Note: the PDK is modified. The flow below ran on ASAP7 with modified .lib files, in which the cells' delays, pin capacitances and power were randomly rescaled. The results are therefore not those of the original ASAP7. The other PDK files (.lef, .gds, wire RC) are unchanged.

### src/rtl/ring_gain_scheduler_if.sv
`default_nettype none
// ============================================================================
// Module  : ring_gain_scheduler_if
// Run request, divided clock, phase error, and status/gain bus of one ring node.
// Revision: 1.0  initial release
// ============================================================================
interface ring_gain_scheduler_if #(
  parameter int PDET_WIDTH = 5,
  parameter int KP_WIDTH   = 6,
  parameter int KI_WIDTH   = 8
);
  logic                         enable_i;
  logic                         gen_div_i;
  logic signed [PDET_WIDTH-1:0] error_i;
  logic                         ring_reset_o;
  logic                         ring_enable_o;
  logic [KP_WIDTH-1:0]          kp_o;
  logic [KI_WIDTH-1:0]          ki_o;
  logic                         locked_o;
  logic                         fault_o;
  logic [2:0]                   state_o;

  modport master (
    output enable_i, gen_div_i, error_i,
    input  ring_reset_o, ring_enable_o, kp_o, ki_o, locked_o, fault_o, state_o
  );

  modport slave (
    input  enable_i, gen_div_i, error_i,
    output ring_reset_o, ring_enable_o, kp_o, ki_o, locked_o, fault_o, state_o
  );
endinterface
`default_nettype wire

### src/rtl/ring_gain_scheduler.sv
`default_nettype none
// ============================================================================
// Module  : ring_gain_scheduler
// Ring-node startup and acquire/track gain scheduler.
// Optional macro RING_SCHED_TIMEOUT_EN adds ACQUIRE timeout, retries and FAULT.
// Revision: 1.0  initial release
// ============================================================================
module ring_gain_scheduler #(
  parameter int                  PDET_WIDTH   = 5,
  parameter int                  KP_WIDTH     = 6,
  parameter int                  KI_WIDTH     = 8,
  parameter logic [KP_WIDTH-1:0] KP_ACQ       = 6'b010010,
  parameter logic [KI_WIDTH-1:0] KI_ACQ       = 8'b00000100,
  parameter logic [KP_WIDTH-1:0] KP_TRK       = 6'b001001,
  parameter logic [KI_WIDTH-1:0] KI_TRK       = 8'b00000001,
  parameter int                  RST_CYCLES   = 16,
  parameter int                  WARMUP_EDGES = 8,
  parameter int                  LOCK_TOL     = 1,
  parameter int                  LOCK_COUNT   = 32,
  parameter int                  UNLOCK_TOL   = 3,
  parameter int                  UNLOCK_COUNT = 4,
  parameter int                  ACQ_TIMEOUT  = 1024,
  parameter int                  MAX_RETRIES  = 3
) (
  input  logic                 fpga_clk_i,
  input  logic                 reset_i,
  ring_gain_scheduler_if.slave bus
);

  typedef enum logic [2:0] {
    S_IDLE    = 3'd0,
    S_RESET   = 3'd1,
    S_WARMUP  = 3'd2,
    S_ACQUIRE = 3'd3,
    S_TRACK   = 3'd4,
    S_FAULT   = 3'd5
  } state_e;

  localparam int CYC_W  = $clog2(RST_CYCLES + 1);
  localparam int WU_W   = $clog2(WARMUP_EDGES + 1);
  localparam int LOCK_W = $clog2(LOCK_COUNT + 1);
  localparam int UNL_W  = $clog2(UNLOCK_COUNT + 1);
  localparam int MAG_W  = PDET_WIDTH + 1;

  localparam logic [CYC_W-1:0]  CYC_LAST = CYC_W'(RST_CYCLES - 1);
  localparam logic [CYC_W-1:0]  CYC_MAX  = CYC_W'(RST_CYCLES);
  localparam logic [WU_W-1:0]   WU_MAX   = WU_W'(WARMUP_EDGES);
  localparam logic [LOCK_W-1:0] LOCK_MAX = LOCK_W'(LOCK_COUNT);
  localparam logic [UNL_W-1:0]  UNL_MAX  = UNL_W'(UNLOCK_COUNT);

  state_e                       state_q, state_d;
  logic [2:0]                   sync_q;
  logic                         sample_q;
  logic signed [PDET_WIDTH-1:0] err_q;
  logic [CYC_W-1:0]             cyc_q, cyc_d;
  logic [WU_W-1:0]              wu_q, wu_d;
  logic [LOCK_W-1:0]            lock_q, lock_d;
  logic [UNL_W-1:0]             unl_q, unl_d;
  logic                         ring_reset_q, ring_enable_q, locked_q;
  logic [KP_WIDTH-1:0]          kp_q;
  logic [KI_WIDTH-1:0]          ki_q;

  logic                         w_edge;
  logic [MAG_W-1:0]             w_err_ext, w_mag;
  logic                         w_in_lock, w_out_lock;

`ifdef RING_SCHED_TIMEOUT_EN
  localparam int ACQ_W = $clog2(ACQ_TIMEOUT + 1);
  localparam int RTY_W = $clog2(MAX_RETRIES + 1);
  localparam logic [ACQ_W-1:0] ACQ_MAX = ACQ_W'(ACQ_TIMEOUT);
  localparam logic [RTY_W-1:0] RTY_MAX = RTY_W'(MAX_RETRIES);

  logic [ACQ_W-1:0] acq_q, acq_d;
  logic [RTY_W-1:0] rty_q, rty_d;
  logic             fault_q;
`else
  logic unused_cfg;
  assign unused_cfg = ^{ACQ_TIMEOUT[0], MAX_RETRIES[0]};
`endif

  // sync_q[2] is the edge flop: one-cycle pulse on a synchronised rise
  assign w_edge     = sync_q[1] & ~sync_q[2];
  assign w_err_ext  = {err_q[PDET_WIDTH-1], err_q};
  assign w_mag      = w_err_ext[MAG_W-1] ? (~w_err_ext + MAG_W'(1)) : w_err_ext;
  assign w_in_lock  = (w_mag <= MAG_W'(LOCK_TOL));
  assign w_out_lock = (w_mag >  MAG_W'(UNLOCK_TOL));

  always_comb begin
    state_d = state_q;
    cyc_d   = cyc_q;
    wu_d    = wu_q;
    lock_d  = lock_q;
    unl_d   = unl_q;
`ifdef RING_SCHED_TIMEOUT_EN
    acq_d   = acq_q;
    rty_d   = rty_q;
`endif
    if (!bus.enable_i || (state_q == S_IDLE)) begin
      state_d = bus.enable_i ? S_RESET : S_IDLE;
      cyc_d   = '0;
      wu_d    = '0;
      lock_d  = '0;
      unl_d   = '0;
`ifdef RING_SCHED_TIMEOUT_EN
      acq_d   = '0;
      rty_d   = '0;
`endif
    end else begin
      unique case (state_q)
        S_RESET: begin
          if (cyc_q == CYC_LAST) begin
            state_d = S_WARMUP;
            wu_d    = '0;
          end else begin
            cyc_d = (cyc_q == CYC_MAX) ? cyc_q : cyc_q + 1'b1;
          end
        end
        S_WARMUP: if (sample_q) begin
          wu_d = (wu_q == WU_MAX) ? wu_q : wu_q + 1'b1;
          if (wu_d == WU_MAX) begin
            state_d = S_ACQUIRE;
            lock_d  = '0;
`ifdef RING_SCHED_TIMEOUT_EN
            acq_d   = '0;
`endif
          end
        end
        S_ACQUIRE: if (sample_q) begin
          lock_d = !w_in_lock ? '0 : ((lock_q == LOCK_MAX) ? lock_q : lock_q + 1'b1);
          if (lock_d == LOCK_MAX) begin
            state_d = S_TRACK;
            unl_d   = '0;
`ifdef RING_SCHED_TIMEOUT_EN
            rty_d   = '0;
            acq_d   = '0;
`endif
          end
`ifdef RING_SCHED_TIMEOUT_EN
          else begin
            acq_d = (acq_q == ACQ_MAX) ? acq_q : acq_q + 1'b1;
            if (acq_d == ACQ_MAX) begin
              acq_d = '0;
              if (rty_q == RTY_MAX) begin
                state_d = S_FAULT;
              end else begin
                // retry count deliberately survives the restart
                rty_d   = rty_q + 1'b1;
                cyc_d   = '0;
                wu_d    = '0;
                state_d = S_RESET;
              end
            end
          end
`endif
        end
        S_TRACK: if (sample_q) begin
          unl_d = !w_out_lock ? '0 : ((unl_q == UNL_MAX) ? unl_q : unl_q + 1'b1);
          if (unl_d == UNL_MAX) begin
            state_d = S_ACQUIRE;
            lock_d  = '0;
            unl_d   = '0;
`ifdef RING_SCHED_TIMEOUT_EN
            acq_d   = '0;
`endif
          end
        end
        S_FAULT: state_d = S_FAULT;
        default: state_d = S_IDLE;
      endcase
    end
  end

  always_ff @(posedge fpga_clk_i or negedge reset_i) begin
    if (!reset_i) begin
      state_q       <= S_IDLE;
      sync_q        <= '0;
      sample_q      <= 1'b0;
      err_q         <= '0;
      cyc_q         <= '0;
      wu_q          <= '0;
      lock_q        <= '0;
      unl_q         <= '0;
      ring_reset_q  <= 1'b1;
      ring_enable_q <= 1'b0;
      locked_q      <= 1'b0;
      kp_q          <= KP_ACQ;
      ki_q          <= KI_ACQ;
`ifdef RING_SCHED_TIMEOUT_EN
      acq_q         <= '0;
      rty_q         <= '0;
      fault_q       <= 1'b0;
`endif
    end else begin
      state_q       <= state_d;
      sync_q        <= {sync_q[1:0], bus.gen_div_i};
      // an enable drop in the edge cycle discards that sample
      sample_q      <= w_edge & bus.enable_i;
      if (w_edge) err_q <= bus.error_i;
      cyc_q         <= cyc_d;
      wu_q          <= wu_d;
      lock_q        <= lock_d;
      unl_q         <= unl_d;
      ring_reset_q  <= (state_d == S_IDLE) || (state_d == S_RESET) || (state_d == S_FAULT);
      ring_enable_q <= !((state_d == S_IDLE) || (state_d == S_FAULT));
      locked_q      <= (state_d == S_TRACK);
      kp_q          <= (state_d == S_TRACK) ? KP_TRK : KP_ACQ;
      ki_q          <= (state_d == S_TRACK) ? KI_TRK : KI_ACQ;
`ifdef RING_SCHED_TIMEOUT_EN
      acq_q         <= acq_d;
      rty_q         <= rty_d;
      fault_q       <= (state_d == S_FAULT);
`endif
    end
  end

  assign bus.state_o       = state_q;
  assign bus.ring_reset_o  = ring_reset_q;
  assign bus.ring_enable_o = ring_enable_q;
  assign bus.locked_o      = locked_q;
  assign bus.kp_o          = kp_q;
  assign bus.ki_o          = ki_q;
`ifdef RING_SCHED_TIMEOUT_EN
  assign bus.fault_o       = fault_q;
`else
  assign bus.fault_o       = 1'b0;
`endif

endmodule
`default_nettype wire

### src/flat_wrapper.sv
// flat-port wrapper written by rule: the top's interface ports become plain ports
module ring_gain_scheduler_flat 
#(
  parameter int                  PDET_WIDTH   = 5,
  parameter int                  KP_WIDTH     = 6,
  parameter int                  KI_WIDTH     = 8,
  parameter logic [KP_WIDTH-1:0] KP_ACQ       = 6'b010010,
  parameter logic [KI_WIDTH-1:0] KI_ACQ       = 8'b00000100,
  parameter logic [KP_WIDTH-1:0] KP_TRK       = 6'b001001,
  parameter logic [KI_WIDTH-1:0] KI_TRK       = 8'b00000001,
  parameter int                  RST_CYCLES   = 16,
  parameter int                  WARMUP_EDGES = 8,
  parameter int                  LOCK_TOL     = 1,
  parameter int                  LOCK_COUNT   = 32,
  parameter int                  UNLOCK_TOL   = 3,
  parameter int                  UNLOCK_COUNT = 4,
  parameter int                  ACQ_TIMEOUT  = 1024,
  parameter int                  MAX_RETRIES  = 3
)
  (fpga_clk_i, reset_i, bus_enable_i, bus_gen_div_i, bus_error_i, bus_ring_reset_o, bus_ring_enable_o, bus_kp_o, bus_ki_o, bus_locked_o, bus_fault_o, bus_state_o);
  ring_gain_scheduler_if #(.PDET_WIDTH(PDET_WIDTH), .KP_WIDTH(KP_WIDTH), .KI_WIDTH(KI_WIDTH)) bus_i ();
  input  logic fpga_clk_i;
  input  logic reset_i;
  input wire logic [$bits(bus_i.enable_i)-1:0] bus_enable_i;
  input wire logic [$bits(bus_i.gen_div_i)-1:0] bus_gen_div_i;
  input wire logic [$bits(bus_i.error_i)-1:0] bus_error_i;
  output wire logic [$bits(bus_i.ring_reset_o)-1:0] bus_ring_reset_o;
  output wire logic [$bits(bus_i.ring_enable_o)-1:0] bus_ring_enable_o;
  output wire logic [$bits(bus_i.kp_o)-1:0] bus_kp_o;
  output wire logic [$bits(bus_i.ki_o)-1:0] bus_ki_o;
  output wire logic [$bits(bus_i.locked_o)-1:0] bus_locked_o;
  output wire logic [$bits(bus_i.fault_o)-1:0] bus_fault_o;
  output wire logic [$bits(bus_i.state_o)-1:0] bus_state_o;
  assign bus_i.enable_i = bus_enable_i;
  assign bus_i.gen_div_i = bus_gen_div_i;
  assign bus_i.error_i = bus_error_i;
  assign bus_ring_reset_o = bus_i.ring_reset_o;
  assign bus_ring_enable_o = bus_i.ring_enable_o;
  assign bus_kp_o = bus_i.kp_o;
  assign bus_ki_o = bus_i.ki_o;
  assign bus_locked_o = bus_i.locked_o;
  assign bus_fault_o = bus_i.fault_o;
  assign bus_state_o = bus_i.state_o;
  ring_gain_scheduler #(.PDET_WIDTH(PDET_WIDTH), .KP_WIDTH(KP_WIDTH), .KI_WIDTH(KI_WIDTH), .KP_ACQ(KP_ACQ), .KI_ACQ(KI_ACQ), .KP_TRK(KP_TRK), .KI_TRK(KI_TRK), .RST_CYCLES(RST_CYCLES), .WARMUP_EDGES(WARMUP_EDGES), .LOCK_TOL(LOCK_TOL), .LOCK_COUNT(LOCK_COUNT), .UNLOCK_TOL(UNLOCK_TOL), .UNLOCK_COUNT(UNLOCK_COUNT), .ACQ_TIMEOUT(ACQ_TIMEOUT), .MAX_RETRIES(MAX_RETRIES)) u_core (.fpga_clk_i(fpga_clk_i), .reset_i(reset_i), .bus(bus_i));
endmodule
### config.mk
export PLATFORM = asap7
export DESIGN_NAME = ring_gain_scheduler_flat
export DESIGN_NICKNAME = d
export VERILOG_FILES = /design/src/rtl/ring_gain_scheduler_if.sv /design/src/rtl/ring_gain_scheduler.sv /design/src/flat_wrapper.sv
export SDC_FILE = /design/constraint.sdc
export NUM_CORES = 1
export LEC_CHECK = 0
export ABC_AREA = 1
export BUFFER_PORTS_ARGS = -buffer_cell BUFx2_ASAP7_75t_R
export CAP_MARGIN = 20
export CORE_MARGIN = 3
export CORE_UTILIZATION = 63
export CORNER = WC
export DETAILED_ROUTE_END_ITERATION = 8
export PLACE_DENSITY = 0.87
export SETUP_SLACK_MARGIN = 2.0
export SLEW_MARGIN = 20
export SYNTH_ARGS = -nofsm -noshare
export SYNTH_HDL_FRONTEND = slang
export SYNTH_SLANG_ARGS = --single-unit
export WC_NLDM_LIB_FILES = /design/modified/asap7sc7p5t_AO_RVT_SS_nldm_211120.lib /design/modified/asap7sc7p5t_INVBUF_RVT_SS_nldm_220122.lib /design/modified/asap7sc7p5t_OA_RVT_SS_nldm_211120.lib /design/modified/asap7sc7p5t_SIMPLE_RVT_SS_nldm_211120.lib /design/modified/asap7sc7p5t_SEQ_RVT_SS_nldm_220123.lib
### constraint.sdc
# times in ps, capacitances in fF
create_clock -name fpga_clk_i -period 865 [get_ports fpga_clk_i]
set_input_delay 86.5 -clock fpga_clk_i [delete_from_list [all_inputs] [get_ports fpga_clk_i]]
set_output_delay 86.5 -clock fpga_clk_i [all_outputs]
set_load 0.5 [all_outputs]
### asap7_excerpts/config.mk
# Excerpt of asap7/config.mk
# The design's config.mk overrides what is set with ?=.
export DONT_USE_CELLS          = *x1p*_ASAP7* *xp*_ASAP7*
export DONT_USE_CELLS          += SDF* ICG*
export MIN_ROUTING_LAYER       ?= M2
export MIN_CLK_ROUTING_LAYER   ?= M4
export MAX_ROUTING_LAYER       ?= M7
### asap7_excerpts/tech.lef
# Excerpt of asap7/lef/asap7_tech_1x_201209.lef
LAYER M1
  TYPE ROUTING ;
  DIRECTION VERTICAL ;
  PITCH 0.036 ;
  WIDTH 0.018 ;
END M1
LAYER M2
  TYPE ROUTING ;
  DIRECTION HORIZONTAL ;
  WIDTH 0.018 ;
  PITCH 0.045 0.036 ;
END M2
LAYER M3
  TYPE ROUTING ;
  DIRECTION VERTICAL ;
  PITCH 0.036 ;
  WIDTH 0.018 ;
END M3
LAYER M4
  TYPE ROUTING ;
  DIRECTION HORIZONTAL ;
  PITCH 0.048 ;
  WIDTH 0.024 ;
END M4
LAYER M5
  TYPE ROUTING ;
  DIRECTION VERTICAL ;
  PITCH 0.048 ;
  WIDTH 0.024 ;
END M5
LAYER M6
  TYPE ROUTING ;
  DIRECTION HORIZONTAL ;
  PITCH 0.064 ;
  WIDTH 0.032 ;
END M6
LAYER M7
  TYPE ROUTING ;
  DIRECTION VERTICAL ;
  PITCH 0.064 ;
  WIDTH 0.032 ;
  TYPE ROUTING ;
  DIRECTION VERTICAL ;
END M7
# Excerpt of asap7/lef/asap7sc7p5t_28_R_1x_220121a.lef
SITE asap7sc7p5t
  CLASS CORE ;
  SIZE 0.054 BY 0.270 ;
END asap7sc7p5t
### asap7_excerpts/setRC.tcl
# Excerpt of asap7/setRC.tcl
# kohm/um and fF/um, for estimates until the routed wires are extracted.
set_layer_rc -layer M2 -resistance 4.62311E-02 -capacitance 1.84542E-01
set_layer_rc -layer M3 -resistance 3.63251E-02 -capacitance 1.53955E-01
set_layer_rc -layer M4 -resistance 2.03083E-02 -capacitance 1.89434E-01
set_layer_rc -layer M5 -resistance 1.93005E-02 -capacitance 1.71593E-01
set_layer_rc -layer M6 -resistance 1.18619E-02 -capacitance 1.76146E-01
set_layer_rc -layer M7 -resistance 1.25311E-02 -capacitance 1.47030E-01
set_wire_rc -signal -resistance 3.23151E-02 -capacitance 1.73323E-01
set_wire_rc -clock -resistance 5.13971E-02 -capacitance 1.44549E-01
### asap7_excerpts/modified/cells.lib
/* modified .lib (not the original values) */
/* Excerpt of the modified library that the flow read. Cells: for some kinds of gate, the type with
   the most instances after synthesis of the first run. It also covers part of the worst setup path
   after layout of the first run. Delay tables are given for some arcs of that path, cut to the rows
   and columns near its slews and loads. Further tables are examples, with their first few index
   points only. All files have the units and conditions of the first. Other cells, attributes and
   tables are omitted. */
/* /design/modified/asap7sc7p5t_AO_RVT_SS_nldm_211120.lib (modified) */
library (asap7sc7p5t_AO_RVT_SS_nldm_211120) {
  delay_model : table_lookup;
  capacitive_load_unit (1,ff);
  leakage_power_unit : "1pW";
  time_unit : "1ps";
  voltage_unit : "1V";
  input_threshold_pct_fall : 50;
  input_threshold_pct_rise : 50;
  nom_voltage : 0.63;
  output_threshold_pct_fall : 50;
  output_threshold_pct_rise : 50;
  slew_lower_threshold_pct_fall : 10;
  slew_lower_threshold_pct_rise : 10;
  slew_upper_threshold_pct_fall : 90;
  slew_upper_threshold_pct_rise : 90;
  lu_table_template (delay_template_7x7_x1) {
    variable_1 : input_net_transition;
    variable_2 : total_output_net_capacitance;
  }
  cell (AO21x1_ASAP7_75t_R) {
    area : 0.08748;
    leakage_power () {
      value : 2361.44;
    }
    pin (Y) {
      direction : output;
      function : "(A1 * A2) + (B)";
      max_capacitance : 46.08;
    }
    pin (A1) {
      direction : input;
      capacitance : 0.622552;
    }
    pin (A2) {
      direction : input;
      capacitance : 0.639185;
    }
    pin (B) {
      direction : input;
      capacitance : 0.640261;
    }
  }
  cell (AOI211x1_ASAP7_75t_R) {
    area : 0.17496;
    pin (Y) {
      direction : output;
      function : "(!A1 * !B * !C) + (!A2 * !B * !C)";
      max_capacitance : 46.08;
      timing () {
        related_pin : "A1";
        timing_sense : negative_unate;
        timing_type : combinational;
        cell_fall (delay_template_7x7_x1) {
          index_1 ("20, 40");
          index_2 ("5.76, 11.52, 23.04");
          values ( \
            "50.0543, 86.7729, 160.09", \
            "53.9672, 90.7149, 164.049" \
          );
        }
      }
    }
    pin (A1) {
      direction : input;
      capacitance : 0.920485;
    }
    pin (A2) {
      direction : input;
      capacitance : 1.01986;
    }
    pin (B) {
      direction : input;
      capacitance : 0.99234;
    }
    pin (C) {
      direction : input;
      capacitance : 1.09433;
    }
  }
}
/* /design/modified/asap7sc7p5t_INVBUF_RVT_SS_nldm_220122.lib (modified) */
library (asap7sc7p5t_INVBUF_RVT_SS_nldm_211120) {
  lu_table_template (delay_template_7x7_x1) {
    variable_1 : input_net_transition;
    variable_2 : total_output_net_capacitance;
  }
  power_lut_template (power_template_7x7_x1) {
    variable_1 : input_transition_time;
    variable_2 : total_output_net_capacitance;
  }
  cell (BUFx2_ASAP7_75t_R) {
    area : 0.0729;
    leakage_power () {
      value : 1904.76;
    }
    pin (Y) {
      direction : output;
      function : "A";
      max_capacitance : 92.16;
      timing () {
        related_pin : "A";
        timing_sense : positive_unate;
        timing_type : combinational;
        cell_rise (delay_template_7x7_x1) {
          index_1 ("5, 10, 20");
          index_2 ("1.44, 2.88");
          values ( \
            "25.3834, 30.893", \
            "27.3564, 32.8906", \
            "31.0929, 36.5772" \
          );
        }
      }
    }
    pin (A) {
      direction : input;
      capacitance : 0.430525;
    }
  }
  cell (INVx1_ASAP7_75t_R) {
    area : 0.04374;
    leakage_power () {
      value : 1060.74;
    }
    pin (Y) {
      direction : output;
      function : "!A";
      max_capacitance : 46.08;
      internal_power () {
        related_pin : "A";
        rise_power (power_template_7x7_x1) {
          index_1 ("5, 10");
          index_2 ("0.72, 1.44, 2.88");
          values ( \
            "0.131353, 0.133381, 0.134823", \
            "0.127599, 0.130489, 0.132188" \
          );
        }
      }
    }
    pin (A) {
      direction : input;
      capacitance : 0.515102;
    }
  }
  cell (INVx3_ASAP7_75t_R) {
    area : 0.0729;
    pin (Y) {
      direction : output;
      function : "!A";
      max_capacitance : 92.16;
      timing () {
        related_pin : "A";
        timing_sense : negative_unate;
        timing_type : combinational;
        cell_rise (delay_template_7x7_x1) {
          index_1 ("40, 80, 160, 320");
          index_2 ("1.44, 2.88, 5.76");
          values ( \
            "15.3402, 20.258, 27.6618", \
            "20.0031, 26.8316, 37.2889", \
            "25.9307, 35.412, 49.8879", \
            "33.545, 46.16, 65.9754" \
          );
        }
      }
    }
    pin (A) {
      direction : input;
      capacitance : 1.46153;
    }
  }
}
/* /design/modified/asap7sc7p5t_OA_RVT_SS_nldm_211120.lib (modified) */
library (asap7sc7p5t_OA_RVT_SS_nldm_211120) {
  lu_table_template (delay_template_7x7_x1) {
    variable_1 : input_net_transition;
    variable_2 : total_output_net_capacitance;
  }
  cell (OAI21x1_ASAP7_75t_R) {
    area : 0.11664;
    leakage_power () {
      value : 2367.42;
    }
    pin (Y) {
      direction : output;
      function : "(!A1 * !A2) + (!B)";
      max_capacitance : 46.08;
      timing () {
        related_pin : "A2";
        timing_sense : negative_unate;
        timing_type : combinational;
        cell_fall (delay_template_7x7_x1) {
          index_1 ("20, 40");
          index_2 ("1.44, 2.88, 5.76");
          values ( \
            "14.235, 19.135, 28.9855", \
            "17.7287, 23.2341, 33.1919" \
          );
        }
      }
    }
    pin (A1) {
      direction : input;
      capacitance : 0.98711;
    }
    pin (A2) {
      direction : input;
      capacitance : 0.839392;
    }
    pin (B) {
      direction : input;
      capacitance : 1.12086;
    }
  }
}
/* /design/modified/asap7sc7p5t_SIMPLE_RVT_SS_nldm_211120.lib (modified) */
library (asap7sc7p5t_SIMPLE_RVT_SS_nldm_211120) {
  lu_table_template (delay_template_7x7_x1) {
    variable_1 : input_net_transition;
    variable_2 : total_output_net_capacitance;
  }
  power_lut_template (power_template_7x7_x1) {
    variable_1 : input_transition_time;
    variable_2 : total_output_net_capacitance;
  }
  cell (AND3x1_ASAP7_75t_R) {
    area : 0.08748;
    leakage_power () {
      value : 1749.05;
    }
    pin (Y) {
      direction : output;
      function : "(A * B * C)";
      max_capacitance : 46.08;
      timing () {
        related_pin : "A";
        timing_sense : positive_unate;
        timing_type : combinational;
        cell_rise (delay_template_7x7_x1) {
          index_1 ("5, 10");
          index_2 ("0.72, 1.44");
          values ( \
            "25.5668, 30.2177", \
            "26.5318, 31.1554" \
          );
        }
      }
      internal_power () {
        related_pin : "C";
        rise_power (power_template_7x7_x1) {
          index_1 ("5, 10");
          index_2 ("0.72, 1.44, 2.88");
          values ( \
            "0.126003, 0.130685, 0.1355", \
            "0.122996, 0.127574, 0.132384" \
          );
        }
      }
    }
    pin (A) {
      direction : input;
      capacitance : 0.609021;
    }
    pin (B) {
      direction : input;
      capacitance : 0.567358;
    }
    pin (C) {
      direction : input;
      capacitance : 0.566481;
    }
  }
  cell (NAND2x1_ASAP7_75t_R) {
    area : 0.08748;
    leakage_power () {
      value : 1336.07;
    }
    pin (Y) {
      direction : output;
      function : "(!A) + (!B)";
      max_capacitance : 46.08;
      timing () {
        related_pin : "B";
        timing_sense : negative_unate;
        timing_type : combinational;
        cell_rise (delay_template_7x7_x1) {
          index_1 ("20, 40, 80");
          index_2 ("0.72, 1.44, 2.88");
          values ( \
            "16.3196, 20.7573, 29.6362", \
            "21.4881, 27.3306, 36.4769", \
            "28.619, 36.5603, 48.9417" \
          );
        }
      }
    }
    pin (A) {
      direction : input;
      capacitance : 1.13763;
    }
    pin (B) {
      direction : input;
      capacitance : 1.13707;
    }
  }
  cell (NOR2x1_ASAP7_75t_R) {
    area : 0.08748;
    leakage_power () {
      value : 2948.52;
    }
    pin (Y) {
      direction : output;
      function : "(!A * !B)";
      max_capacitance : 46.08;
      timing () {
        related_pin : "B";
        timing_sense : negative_unate;
        timing_type : combinational;
        cell_fall (delay_template_7x7_x1) {
          index_1 ("80, 160");
          index_2 ("0.72, 1.44");
          values ( \
            "31.5201, 39.7994", \
            "43.4357, 54.7288" \
          );
        }
      }
    }
    pin (A) {
      direction : input;
      capacitance : 0.940205;
    }
    pin (B) {
      direction : input;
      capacitance : 0.955654;
    }
  }
  cell (OR3x1_ASAP7_75t_R) {
    area : 0.08748;
    leakage_power () {
      value : 2619.79;
    }
    pin (Y) {
      direction : output;
      function : "(A) + (B) + (C)";
      max_capacitance : 46.08;
      timing () {
        related_pin : "A";
        timing_sense : positive_unate;
        timing_type : combinational;
        cell_rise (delay_template_7x7_x1) {
          index_1 ("5, 10, 20");
          index_2 ("0.72, 1.44, 2.88");
          values ( \
            "22.9085, 28.712, 39.8328", \
            "24.9852, 30.8173, 41.9905", \
            "29.1269, 34.928, 45.9742" \
          );
        }
      }
    }
    pin (A) {
      direction : input;
      capacitance : 0.565654;
    }
    pin (B) {
      direction : input;
      capacitance : 0.52623;
    }
    pin (C) {
      direction : input;
      capacitance : 0.526767;
    }
  }
  cell (TIEHIx1_ASAP7_75t_R) {
    area : 0.04374;
    leakage_power () {
      value : 2.39246;
    }
    pin (H) {
      direction : output;
      function : "1";
    }
  }
  cell (XOR2x2_ASAP7_75t_R) {
    area : 0.16038;
    leakage_power () {
      value : 4871.46;
    }
    pin (Y) {
      direction : output;
      function : "(A * !B) + (!A * B)";
      max_capacitance : 92.16;
      timing () {
        related_pin : "A";
        timing_sense : positive_unate;
        timing_type : combinational;
        when : "!B";
        cell_rise (delay_template_7x7_x1) {
          index_1 ("5, 10, 20");
          index_2 ("1.44, 2.88");
          values ( \
            "39.1999, 46.4454", \
            "40.9284, 48.1584", \
            "43.9059, 51.1357" \
          );
        }
      }
    }
    pin (A) {
      direction : input;
      capacitance : 0.847255;
    }
    pin (B) {
      direction : input;
      capacitance : 0.901156;
    }
  }
}
/* /design/modified/asap7sc7p5t_SEQ_RVT_SS_nldm_220123.lib (modified) */
library (asap7sc7p5t_SEQ_RVT_SS_nldm_220123) {
  lu_table_template (delay_template_7x7) {
    variable_1 : input_net_transition;
    variable_2 : total_output_net_capacitance;
  }
  power_lut_template (passive_power_template_7x1) {
    variable_1 : input_transition_time;
  }
  cell (DFFASRHQNx1_ASAP7_75t_R) {
    area : 0.37908;
    leakage_power () {
      value : 4645.09;
    }
    pin (QN) {
      direction : output;
      function : "IQN";
      max_capacitance : 46.08;
      timing () {
        related_pin : "CLK";
        timing_sense : non_unate;
        timing_type : rising_edge;
        cell_rise (delay_template_7x7) {
          index_1 ("20, 40, 80, 160");
          index_2 ("2.88, 5.76");
          values ( \
            "113.892, 138.66", \
            "121.572, 146.349", \
            "133.673, 158.45", \
            "150.779, 175.54" \
          );
        }
      }
    }
    pin (CLK) {
      direction : input;
      capacitance : 0.460021;
      internal_power () {
        when : "(!D * !RESETN * !SETN * !QN)";
        rise_power (passive_power_template_7x1) {
          index_1 ("5, 10");
          values ( \
            "0.246231, 0.244407" \
          );
        }
      }
    }
    pin (D) {
      direction : input;
      capacitance : 0.55948;
    }
    pin (RESETN) {
      direction : input;
      capacitance : 0.746267;
    }
    pin (SETN) {
      direction : input;
      capacitance : 1.08799;
    }
    ff (IQN,IQNN) {
      clear : "!SETN";
      clocked_on : "CLK";
      next_state : "!D";
      preset : "!RESETN";
    }
  }
}
Results with the modified .lib:
# The excerpt's cells in the synthesized netlist of the first run
# synth_cell_usage
lib_cell	n	total_area_um2
INVx1	46	2.012
DFFASRHQNx1	34	12.889
AND3x1	23	2.012
AO21x1	21	1.837
NOR2x1	20	1.750
NAND2x1	15	1.312
BUFx2	14	1.021
OAI21x1	10	1.166
XOR2x2	3	0.481
AOI211x1	2	0.350
OR3x1	2	0.175
INVx3	1	0.073
TIEHIx1	1	0.044
other types (17)	58	5.934
total	250	31.055

# Cell delays on the worst setup path of the routed design of the first run
# Loads are pin plus wire capacitance. Wire resistance can move a delay away from a plain table lookup.
# layout_launch
path_type	flip-flop to flip-flop
launch_clock_arrival_ps	75.8
# layout_path_arcs
lib_cell	pins	edge_in_out	wire_delay_in_ps	input_transition_ps	fanout	output_load_fF	cell_delay_ps
DFFASRHQNx1	CLK -> QN	rise -> rise	0.0	47.1	4	4.46	137.1
NOR2x1	B -> Y	rise -> fall	0.4	95.8	1	1.27	40.7
NAND2x1	B -> Y	fall -> rise	0.1	42.2	1	1.10	25.0
AOI211x1	A1 -> Y	rise -> fall	0.1	28.4	8	7.79	63.7
INVx3	A -> Y	fall -> rise	1.7	122.4	2	2.36	28.4
AOI211x1	B -> Y	rise -> fall	0.1	36.5	4	3.13	25.3
NAND2x1	B -> Y	fall -> rise	0.2	56.2	2	1.73	33.1
OAI21x1	A2 -> Y	rise -> fall	0.2	38.2	3	3.26	24.1
AOI21x1	A1 -> Y	fall -> rise	0.2	38.0	4	4.87	35.9
NOR2x2	A -> Y	rise -> fall	0.4	59.9	2	2.54	36.3
INVx4	A -> Y	fall -> rise	0.1	36.7	1	0.70	12.4
# layout_capture
arrival_time_ps	541.3
t_required_ps	915.5
path_slack_ps	374.2

Results with the modified .lib:
==> reports/results.ini, run 1 <==
[status]
outcome = finished clean

[placement]
portBuffers = 20
gp_congestion = 0.542
dp_hpwl_um = 435
dpl_cell_area_um2 = 34.5
pre_cts_ws_ps = 384

[clock_network]
hold_buffers = 1
cts_made_buffers = 5
htreeDepth = 2
clock_sinks = 34
clk_pin_slew_worst_paths_ps = 47
cts_resized = 0
insertion_delay_ps = 78
cts_setup_buffers = 0
cts_buffer_depth = 2
cts_tree = built
root_buffer = BUFx2

[worst_setup_path]
critPathRequiredTime_ps = 915
r2r-start = u_core.err_q[0]
crit_arrival_ps = 541
cp-start-kind = flop
r2r_cells = 10
critPathMaxFanout = 8
reg2reg_slack_ps = 374
r2r-end = u_core.bus.kp_o[1]
crit_type = flop to flop
worstSetupEndpointType = flop

[die]
io_pins = 30
num_rows = 25
dieArea_um2 = 170
fp.dieH_um = 13.0
initial_core_util_pct = 66.0
die_w_um = 13.0
core_area_um2 = 47.0

[synth]
synth_compound_area_share_pct = 20.3
synthSimpleGateAreaFrac_pct = 24.2
synth_top_area_share_pct = 41.5
synth_top_flop_cell = DFFASRHQNx1
yosysMostFrequentCell = INVx1
ys_seq_area_share_pct = 41.5
synth_xor_area_share_pct = 2.07
synth_common_cells = 46 x INVx1, 34 x DFFASRHQNx1, 23 x AND3x1
synth-adder-area-share_pct = 0
async_flop_share_pct = 100
syn_inst = 250
netlist_area_um2 = 31.1
yosys-top-cells-area = DFFASRHQNx1 42%, AND3x1 6.5%, INVx1 6.5%, AO21x1 5.9%, NOR2x1 5.6%
synth_comb_area_leader = simple AND/OR/NAND/NOR gates
yosys.area.top_type = DFFASRHQNx1
synth_warnings = 1
syn_area_per_cell_um2 = 0.124
synth_cell_types = 30
ys_ff_latch = 34

[hold_path]
hold_class = input pin to flop
min_from = bus_error_i[3]
hold_end = u_core.err_q[3]
holdPathStages = 2

[final_layout]
multiInputGateArea_um2 = 14.4
drive_gt1_share_pct = 22.5
insertedDiodeCount = 0
fin_area_um2 = 35.1
nNetsFinal = 312
fill_cells = 273
area_delta_synth_final_pct = 13.0
register_area_um2 = 12.9

[sta]
fin_crit_sh_pct = 56.7
max_clock_freq_mhz = 2040
rsz0062_at_grt = false
slew_headroom_pct = 46.4
fin_crit_ps = 491
skew_ps = 8.46
setup_viol = 0
setup_tns_ps = 0
maxSlewViolCount = 0
whs_ps = 26.0
worst_pin_slew_ps = 172
hold_viol_final = 0
fin_ws_ps = 374

[routing]
first_iter_violations = 21
vias = 2084
wl_per_cell_um = 1.50
routed_wl_um = 529
remaining_drc_errors = 0
antenna_left = 0
viasPerCell = 5.92
first_pass_iters = 4

[grt]
grt_pass1_vias = 1936
grt_usage_pct = 3.99
grt_remaining_overflow = 0
grt_max_degree = 35
grt_pass1_wl_um = 881

[pwr]
total_power_mw = 0.0673
powerDensity_nw_per_um2 = 1920
power_leakage_nw = 468
ir_worst_vdd_v = 0.000457

[job]
drv_cap = 0

## stage by stage
stage          util [%]  cells
5_1_grt            74.6    352
3_5_place_dp       73.4    345
3_3_place_gp       73.4    345
6_report           74.6    352
2_1_floorplan         -    291
4_1_cts            74.6    352
## cell usage in the layout, fill, tap and decap left out, drive strengths merged
master     netlist  final
TIELO            1      9
TIEHI            1     34
AOI211           2      2
AOI21           12     12
AND3            24     24
AND2            18     18
NOR2            21     21
AO221            1      1
AND5             1      1
OR3              2      2
OAI21           10     10
OA211            1      1
AO21            21     21
OA21            10     10
INV             50     50
XOR2             3      3
BUF             17     28
NAND2           15     15
DFFASRHQN       34     34
AO22             2      2
XNOR2            1      1
AND4             3      3
## sequential cells by signal (all words and copies together), names as in the netlist, 2 cells and up
signal              cells
u_core.lock_q           6
u_core.cyc_q            5
u_core.err_q            5
u_core.wu_q             4
u_core.bus.state_o      3
u_core.sync_q           3
u_core.unl_q            3
u_core.bus.kp_o         2
## worst max-delay path: stages, from the launching register on
cell and delay [ps]:
DFFASRHQNx1 137, NOR2x1 41, NAND2x1 25, AOI211x1 64, INVx3 28, AOI211x1 25, NAND2x1 33, OAI21x1 24
AOI21x1 36, NOR2x2 36, INVx4 12
## cell families (layout without fill, tap and decap cells)
| family | count (synthesis) | count (layout) |
|---|---|---|
| DFF | 34 | 34 |
| other | 2 | 43 |
| AOI/OAI and AO/OA | 59 | 59 |
| and+or+nand+nor | 84 | 84 |
| buffers and inverters | 67 | 78 |
| xor gates and xnor gates | 4 | 4 |
## power breakdown
part / switching [mW] / total, mW / internal (mW) / leakage (nW)
registers: 0.00191 / 0.0317 / 0.0297 / 82.2
logic: 0.00961 / 0.0173 / 0.00731 / 378
clock network: 0.0111 / 0.0183 / 0.00712 / 7.62
total: 0.0227 / 0.0673 / 0.0441 / 468
## routing by layer
layer / routed length (um) / up-vias / global-route usage, %
M7: 0 / - / 0
M2: 176 / 1105 / 7.51
M5: 22 / 0 / 1.38
M1: - / 842 / -
M3: 290 / 102 / 9.04
M6: 0 / 0 / 0
M4: 39 / 35 / 1.21
## final cells by class
cell class | count | area share, %
clock buffers | 6 | 1.45
inverters | 50 | 6.52
multi-input cells | 147 | 41.2
flip-flops and latches | 34 | 36.7
well taps | 50 | 4.15
tie cells | 43 | 5.36
repair buffers | 22 | 4.61
## worst max path at each step
stage / start / to / slack, ps
finish: u_core.err_q[0] / u_core.bus.kp_o[1] / 374
global route: u_core.err_q[0] / u_core.bus.kp_o[1] / 352
detailed placement: u_core.err_q[4] / u_core.bus.kp_o[1] / 384
floorplan: u_core.err_q[4] / u_core.bus.kp_o[1] / 409
global placement: u_core.err_q[2] / u_core.bus.kp_o[1] / 390
CTS: u_core.err_q[4] / u_core.bus.kp_o[1] / 374
Note: power is estimated with default switching activity, not from simulation.
==> run 2: changes to the inputs <==
ABC_AREA = 0   (was 1)
CORE_UTILIZATION = 53   (was 63)
PLACE_DENSITY = 0.78   (was 0.87)
clock period = 410 ps   (was 865 ps; I/O delays follow)
Results with the modified .lib:
==> reports/results.ini, run 2 <==
[routing]
antenna_left = 0  ; unchanged
first_pass_iters = 2  ; -2
remaining_drc_errors = 0  ; unchanged
routed_wl_um = 682  ; +29%
viasPerCell = 5.96  ; +0.60%
wl_m3_um = 378  ; +30%
route.top_layer_used = M5
vias = 2430  ; +17%
first_iter_violations = 83  ; +300%
dr_wl_m4_um = 70  ; +79%
drt-m2-wl_um = 215  ; +22%
wl_per_cell_um = 1.67  ; +11%

[die]
core_area_um2 = 55.1  ; +17%
initial_core_util_pct = 55.5  ; -11 points
io_pins = 30  ; unchanged
num_rows = 27  ; +8.0%
dieArea_um2 = 185  ; +9.0%
die_w_um = 13.6  ; +4.4%
fp.dieH_um = 13.6  ; +4.4%

[final_layout]
most-common-layout-cells = 70 x BUFx3, 39 x BUFx2, 34 x DFFASRHQNx1, 34 x TIEHIx1, 24 x INVx1
top_regs = u_core.lock_q (6), u_core.cyc_q (5), u_core.err_q (5)
area_delta_synth_final_pct = 37.3
layout_commonest_cell = BUFx3
multiInputGateArea_um2 = 14.3  ; -0.91%
insertedDiodeCount = 0  ; unchanged
nNetsFinal = 362  ; +16%
fin_area_um2 = 41.9  ; +20%
fill_cells = 282  ; +3.3%
register_area_um2 = 12.9  ; unchanged
instances_no_fill = 408  ; +16%
drive_gt1_share_pct = 45.2  ; +23 points
regMostFlops = u_core.lock_q
largest_reg_flops = 6  ; unchanged

[clock_network]
clock_sinks = 34  ; unchanged
insertion_delay_ps = 79  ; about the same
root_buffer = BUFx2
cts_buffer_depth = 2  ; unchanged
htreeDepth = 2  ; unchanged
cts_tree = built
clk_pin_slew_worst_paths_ps = 52  ; +5 ps
cts_made_buffers = 5  ; unchanged

[pwr]
power_leakage_nw = 639  ; +37%
ir_worst_vdd_v = 0.00108  ; +140%
total_power_mw = 0.144  ; +110%
powerDensity_nw_per_um2 = 3430  ; +79%

[worst_setup_path]
worstSetupEndpointType = flop
cp-start-kind = flop
slowest_delay_ps = 114  ; -23 ps
crit_chain = OR3x1 -> OR4x1 -> OA211x2 -> OR5x1 -> OA21x2 -> NOR2x2 -> AO221x2
critPathRequiredTime_ps = 460  ; -455 ps
crit_arrival_ps = 542  ; about the same
crit_path_top_delay_cell = DFFASRHQNx1
crit_type = flop to flop
critPathMaxFanout = 3  ; -5

[placement]
dpl_cell_area_um2 = 38.9  ; +13%
dp_cells = 375  ; +8.7%
gp_congestion = 0.561  ; +3.6%
portBuffers = 20  ; unchanged
dp_hpwl_um = 502  ; +15%

[grt]
grt_max_degree = 21  ; -40%
grt_remaining_overflow = 0  ; unchanged
grt_pass1_vias = 2364  ; +22%
grt_pass1_wl_um = 1080  ; +22%
grt_usage_pct = 4.48  ; +0.49 points

[status]
violations = setup timing
outcome = finished, violations left

[synth]
ys_seq_area_share_pct = 42.2  ; +0.67 points
syn_area_per_cell_um2 = 0.135  ; +8.4%
yosys-top-cells-area = DFFASRHQNx1 42%, BUFx2 6.4%, OA21x2 4.7%, OR3x1 4.6%, INVx1 3.9%
synth_top_flop_cell = DFFASRHQNx1
synth_cell_types = 35  ; +17%
yosysMostFrequentCell = DFFASRHQNx1
yosys.area.top_type = DFFASRHQNx1
ys_ff_latch = 34  ; unchanged
syn_inst = 227  ; -9.2%
synth_common_cells = 34 x DFFASRHQNx1, 27 x BUFx2, 27 x INVx1
netlist_area_um2 = 30.6  ; -1.6%
async_flop_share_pct = 100  ; unchanged
synth_warnings = 1  ; unchanged
synth_top_area_share_pct = 42.2  ; +0.67 points

[sta]
fin_crit_sh_pct = 120  ; +63 points
rsz0062_at_grt = true
setup_tns_ps = -757  ; -757 ps
maxSlewViolCount = 0  ; unchanged
fin_ws_ps = -82.2  ; -456 ps
hold_viol_final = 0  ; unchanged
max_clock_freq_mhz = 2030  ; -0.30%
setup_viol = 19  ; +19
worst_pin_slew_ps = 147  ; -24.4 ps
skew_ps = 7.41  ; -1.04 ps
fin_crit_ps = 492  ; +1.45 ps
slew_headroom_pct = 54.0  ; +7.6 points

[hold_path]
hold_class = input pin to flop

[job]
drv_cap = 0  ; unchanged

## run 2: cell count changes after synthesis, moves of 4 or more
cell     before  now
AO21x1       21   13
OR3x1         2   16
AND2x2       18    7
AND3x1       23   10
OA211x2       1    6
NOR2x1       20   10
OA21x2       10   14
INVx1        46   27
NAND2x1      15   10
BUFx2        14   27
AOI21x1      12    1
## run 2: kinds of logic after synthesis
family                 synth area share (%)
AND/OR/NAND/NOR                        23.5
buffers and inverters                  11.5
AO/OA/AOI/OAI                          20.9
flip-flops                             42.2
XOR/XNOR                               1.57
other                                 0.286
## run 2: per-layer routing
metal	vias up	GRT usage, %
M7	-	0
M6	0	0
M5	0	0.995
M4	28	1.96
M3	127	10.0
M2	1313	8.54
M1	962	-
## run 2: where the power goes
part | leakage [nW] | switching, mW | internal (mW) | total, mW
clock | 13.3 | 0.0256 | 0.0251 | 0.0506
combinational | 544 | 0.0142 | 0.0169 | 0.0316
sequential | 82.4 | 0.00139 | 0.0603 | 0.0618
## run 2: what timing repair did
action	CTS	global route
gates resized for setup	1	3
pin swaps	14	7
hold buffers	13	1
endpoints found under the hold margin	25	1
setup endpoints to repair	19	20
setup buffers	7	4
gates cloned	0	0
## run 2: metrics by stage
stage / setup WS [ps] / utilization (%) / hold WS, ps
after global placement: -75.5 / 70.5 / 47.2
final: -82.2 / 76.1 / 10.4
after CTS: -88.6 / 74.8 / 1.40
after detailed placement: -81.7 / 70.5 / 47.3
after floorplan: -123 / - / -6.56
after global routing: -92.0 / 76.1 / 3.25
## run 2: final timing paths
| path | start | end | slack [ps] | depth (start not counted) |
|---|---|---|---|---|
| setup / recovery | u_core.lock_q[0] | u_core.bus.ring_enable_o | -82 | 7 |
| hold / removal | bus_enable_i | u_core.sample_q | 10 | 3 |
| setup reg to reg | u_core.lock_q[0] | u_core.bus.ring_enable_o | -82 | 7 |
| hold reg to reg | u_core.sync_q[0] | u_core.sync_q[1] | 74 | 1 |
| max in group asynchronous | reset_i | u_core.cyc_q[1] | 275 | 5 |
| min in group asynchronous | reset_i | u_core.bus.ring_reset_o | 13 | 4 |
## run 2: layout make-up
class | count | share of cell area (%)
multi-input cells | 133 | 34.1
flip-flops and latches | 34 | 30.7
repair buffers | 108 | 21.9
tie cells | 43 | 4.48
well taps | 54 | 3.75
inverters | 28 | 3.09
clock buffers | 8 | 1.91
## run 2: critical path: cells and delay by family (launching register included)
family	cells	cell delay (ps)
compound gates	3	112
flops	1	114
simple gates	4	236
==> run 3: changes to the inputs <==
CORE_UTILIZATION = 54   (was 53)
CTS_BUF_LIST = BUFx8_ASAP7_75t_R   (was not set)
PLACE_DENSITY = 0.8   (was 0.78)
Results with the modified .lib:
==> reports/results.ini, run 3 (synthesized netlist as in run 2, its figures left out) <==
[die]
num_rows = 26  ; -3.7%
dieArea_um2 = 183  ; -1.0%
fp.dieH_um = 13.5  ; -0.52%
io_pins = 30  ; unchanged
die_w_um = 13.5  ; -0.52%
core_area_um2 = 52.3  ; -5.1%
initial_core_util_pct = 58.4  ; +3.0 points

[pwr]
power_leakage_nw = 645  ; +0.95%
powerDensity_nw_per_um2 = 3900  ; +14%
ir_worst_vdd_v = 0.00199  ; +84%

[sta]
max_clock_freq_mhz = 1960  ; -3.6%
fin_crit_sh_pct = 124  ; +4.4 points
setup_viol = 19  ; unchanged
whs_ps = 7.37  ; -3.00 ps
hold_viol_final = 0  ; unchanged
rsz0062_at_grt = true
skew_ps = 4.13  ; -3.28 ps
fin_ws_ps = -100  ; -18.2 ps
maxSlewViolCount = 0  ; unchanged
fin_crit_ps = 510  ; +18.2 ps
slew_headroom_pct = 40.6  ; -13 points
worst_pin_slew_ps = 190  ; +42.7 ps
setup_tns_ps = -822  ; -65.6 ps

[final_layout]
layout_commonest_cell = BUFx3
largest_reg_flops = 6  ; unchanged
nNetsFinal = 348  ; -3.9%
multiInputGateArea_um2 = 14.4  ; +0.81%
drive_gt1_share_pct = 43.5  ; -1.7 points
area_delta_synth_final_pct = 35.4
insertedDiodeCount = 0  ; unchanged
most-common-layout-cells = 62 x BUFx3, 34 x DFFASRHQNx1, 34 x TIEHIx1, 26 x BUFx2, 24 x INVx1
register_area_um2 = 12.9  ; unchanged
top_regs = u_core.lock_q (6), u_core.cyc_q (5), u_core.err_q (5)
fill_cells = 223  ; -21%
regMostFlops = u_core.lock_q

[worst_setup_path]
r2r-start = u_core.lock_q[1]
reg2reg_slack_ps = -100  ; -18 ps
critPathRequiredTime_ps = 448  ; -12 ps
cp-start-kind = flop
critPathMaxFanout = 4  ; +1
worstSetupEndpointType = flop
crit_type = flop to flop
crit_arrival_ps = 549  ; +7 ps
r2r_cells = 7  ; unchanged
r2r-end = u_core.bus.ring_enable_o

[placement]
pre_cts_ws_ps = -88.8  ; -7.16 ps
dp_hpwl_um = 505  ; +0.56%
portBuffers = 20  ; unchanged
gp_congestion = 0.549  ; -2.3%

[clock_network]
cts_made_buffers = 5  ; unchanged
cts_buffer_depth = 2  ; unchanged
clk_pin_slew_worst_paths_ps = 26  ; -27 ps
insertion_delay_ps = 70  ; -9 ps
cts_tree = built
clock_sinks = 34  ; unchanged
htreeDepth = 2  ; unchanged
root_buffer = BUFx8

[hold_path]
holdPathStages = 2  ; -1
hold_end = u_core.sample_q
hold_class = input pin to flop
min_from = bus_enable_i

[job]
drv_cap = 0  ; unchanged

[routing]
antenna_left = 0  ; unchanged
vias = 2495  ; +2.7%
remaining_drc_errors = 0  ; unchanged
viasPerCell = 6.36  ; +6.9%
routed_wl_um = 742  ; +8.8%
wl_per_cell_um = 1.89  ; +13%
first_pass_iters = 4  ; +2
first_iter_violations = 78  ; -6.0%

[grt]
grt_remaining_overflow = 0  ; unchanged
grt_usage_pct = 4.36  ; -0.13 points
grt_pass1_wl_um = 1040  ; -3.3%
grt_max_degree = 26  ; +24%
grt_pass1_vias = 2285  ; -3.3%

[status]
violations = setup timing
outcome = finished, violations left

==> run 3: cell types whose count changed in the layout (fill, tap and decap cells not counted), sizes merged <==
cell / delta
INV: +3
BUF: -17
==> run 3: how the worst max path moves through the flow <==
stage,start,endpoint,cells past startpoint
detailed placement,u_core.lock_q[0],u_core.bus.ring_enable_o,7
global placement,u_core.lock_q[0],u_core.bus.ring_enable_o,7
CTS,u_core.lock_q[0],u_core.bus.ring_enable_o,7
finish,u_core.lock_q[1],u_core.bus.ring_enable_o,7
global route,u_core.lock_q[1],u_core.bus.ring_enable_o,7
floorplan,u_core.lock_q[0],u_core.bus.ring_enable_o,8
==> run 3: per-stage QoR <==
| step | power, mW | util, % | instance area, um2 | std cells |
|---|---|---|---|---|
| 3_3_place_gp | 0.0880 | 72.6 | 38.0 | 365 |
| 6_report | 0.161 | 79.1 | 41.4 | 392 |
| 2_1_floorplan | 0.0804 | - | 32.4 | 268 |
| 5_1_grt | 0.165 | 79.1 | 41.4 | 392 |
| 4_1_cts | 0.157 | 76.6 | 40.1 | 383 |
| 3_5_place_dp | 0.0883 | 72.6 | 38.0 | 365 |
==> run 3: layout make-up <==
| cell class | instances | area share [%] |
|---|---|---|
| clock buffers | 5 | 2.11 |
| clock inverters | 3 | 0.705 |
| inverters | 28 | 3.10 |
| multi-input cells | 133 | 34.9 |
| flip-flops and latches | 34 | 31.2 |
| well taps | 52 | 3.67 |
| tie cells | 43 | 4.55 |
| repair buffers | 94 | 19.8 |
==> run 3: where the power goes <==
group          internal, mW  leakage [nW]  switching [mW]
Combinational        0.0152           539          0.0144
Clock                0.0377          24.1          0.0309
Sequential           0.0609          82.4         0.00150
==> run 3: critical path: stages (launching register included) <==
cell and delay [ps]:
DFFASRHQNx1 106, OR3x1 73, OR4x1 75, OA211x2 51, OR5x1 83, OA21x2 36
NOR2x2 25, AO221x2 28
==> run 3: metal layers <==
layer / routed length, um / vias to the layer above / GRT usage (%)
M5: 12 / 0 / 0.843
M6: 0 / 0 / 0
M7: 0 / - / 0
M3: 401 / 190 / 9.35
M1: - / 934 / -
M2: 239 / 1351 / 8.75
M4: 89 / 20 / 2.01
==> run 3: repair_timing <==
action	CTS	global route
hold endpoints to repair	6	0
hold buffers	6	0
gates resized for setup	2	8
pin swaps	8	10
endpoints found under the setup margin	16	19
setup buffers	4	8
gates cloned	0	1
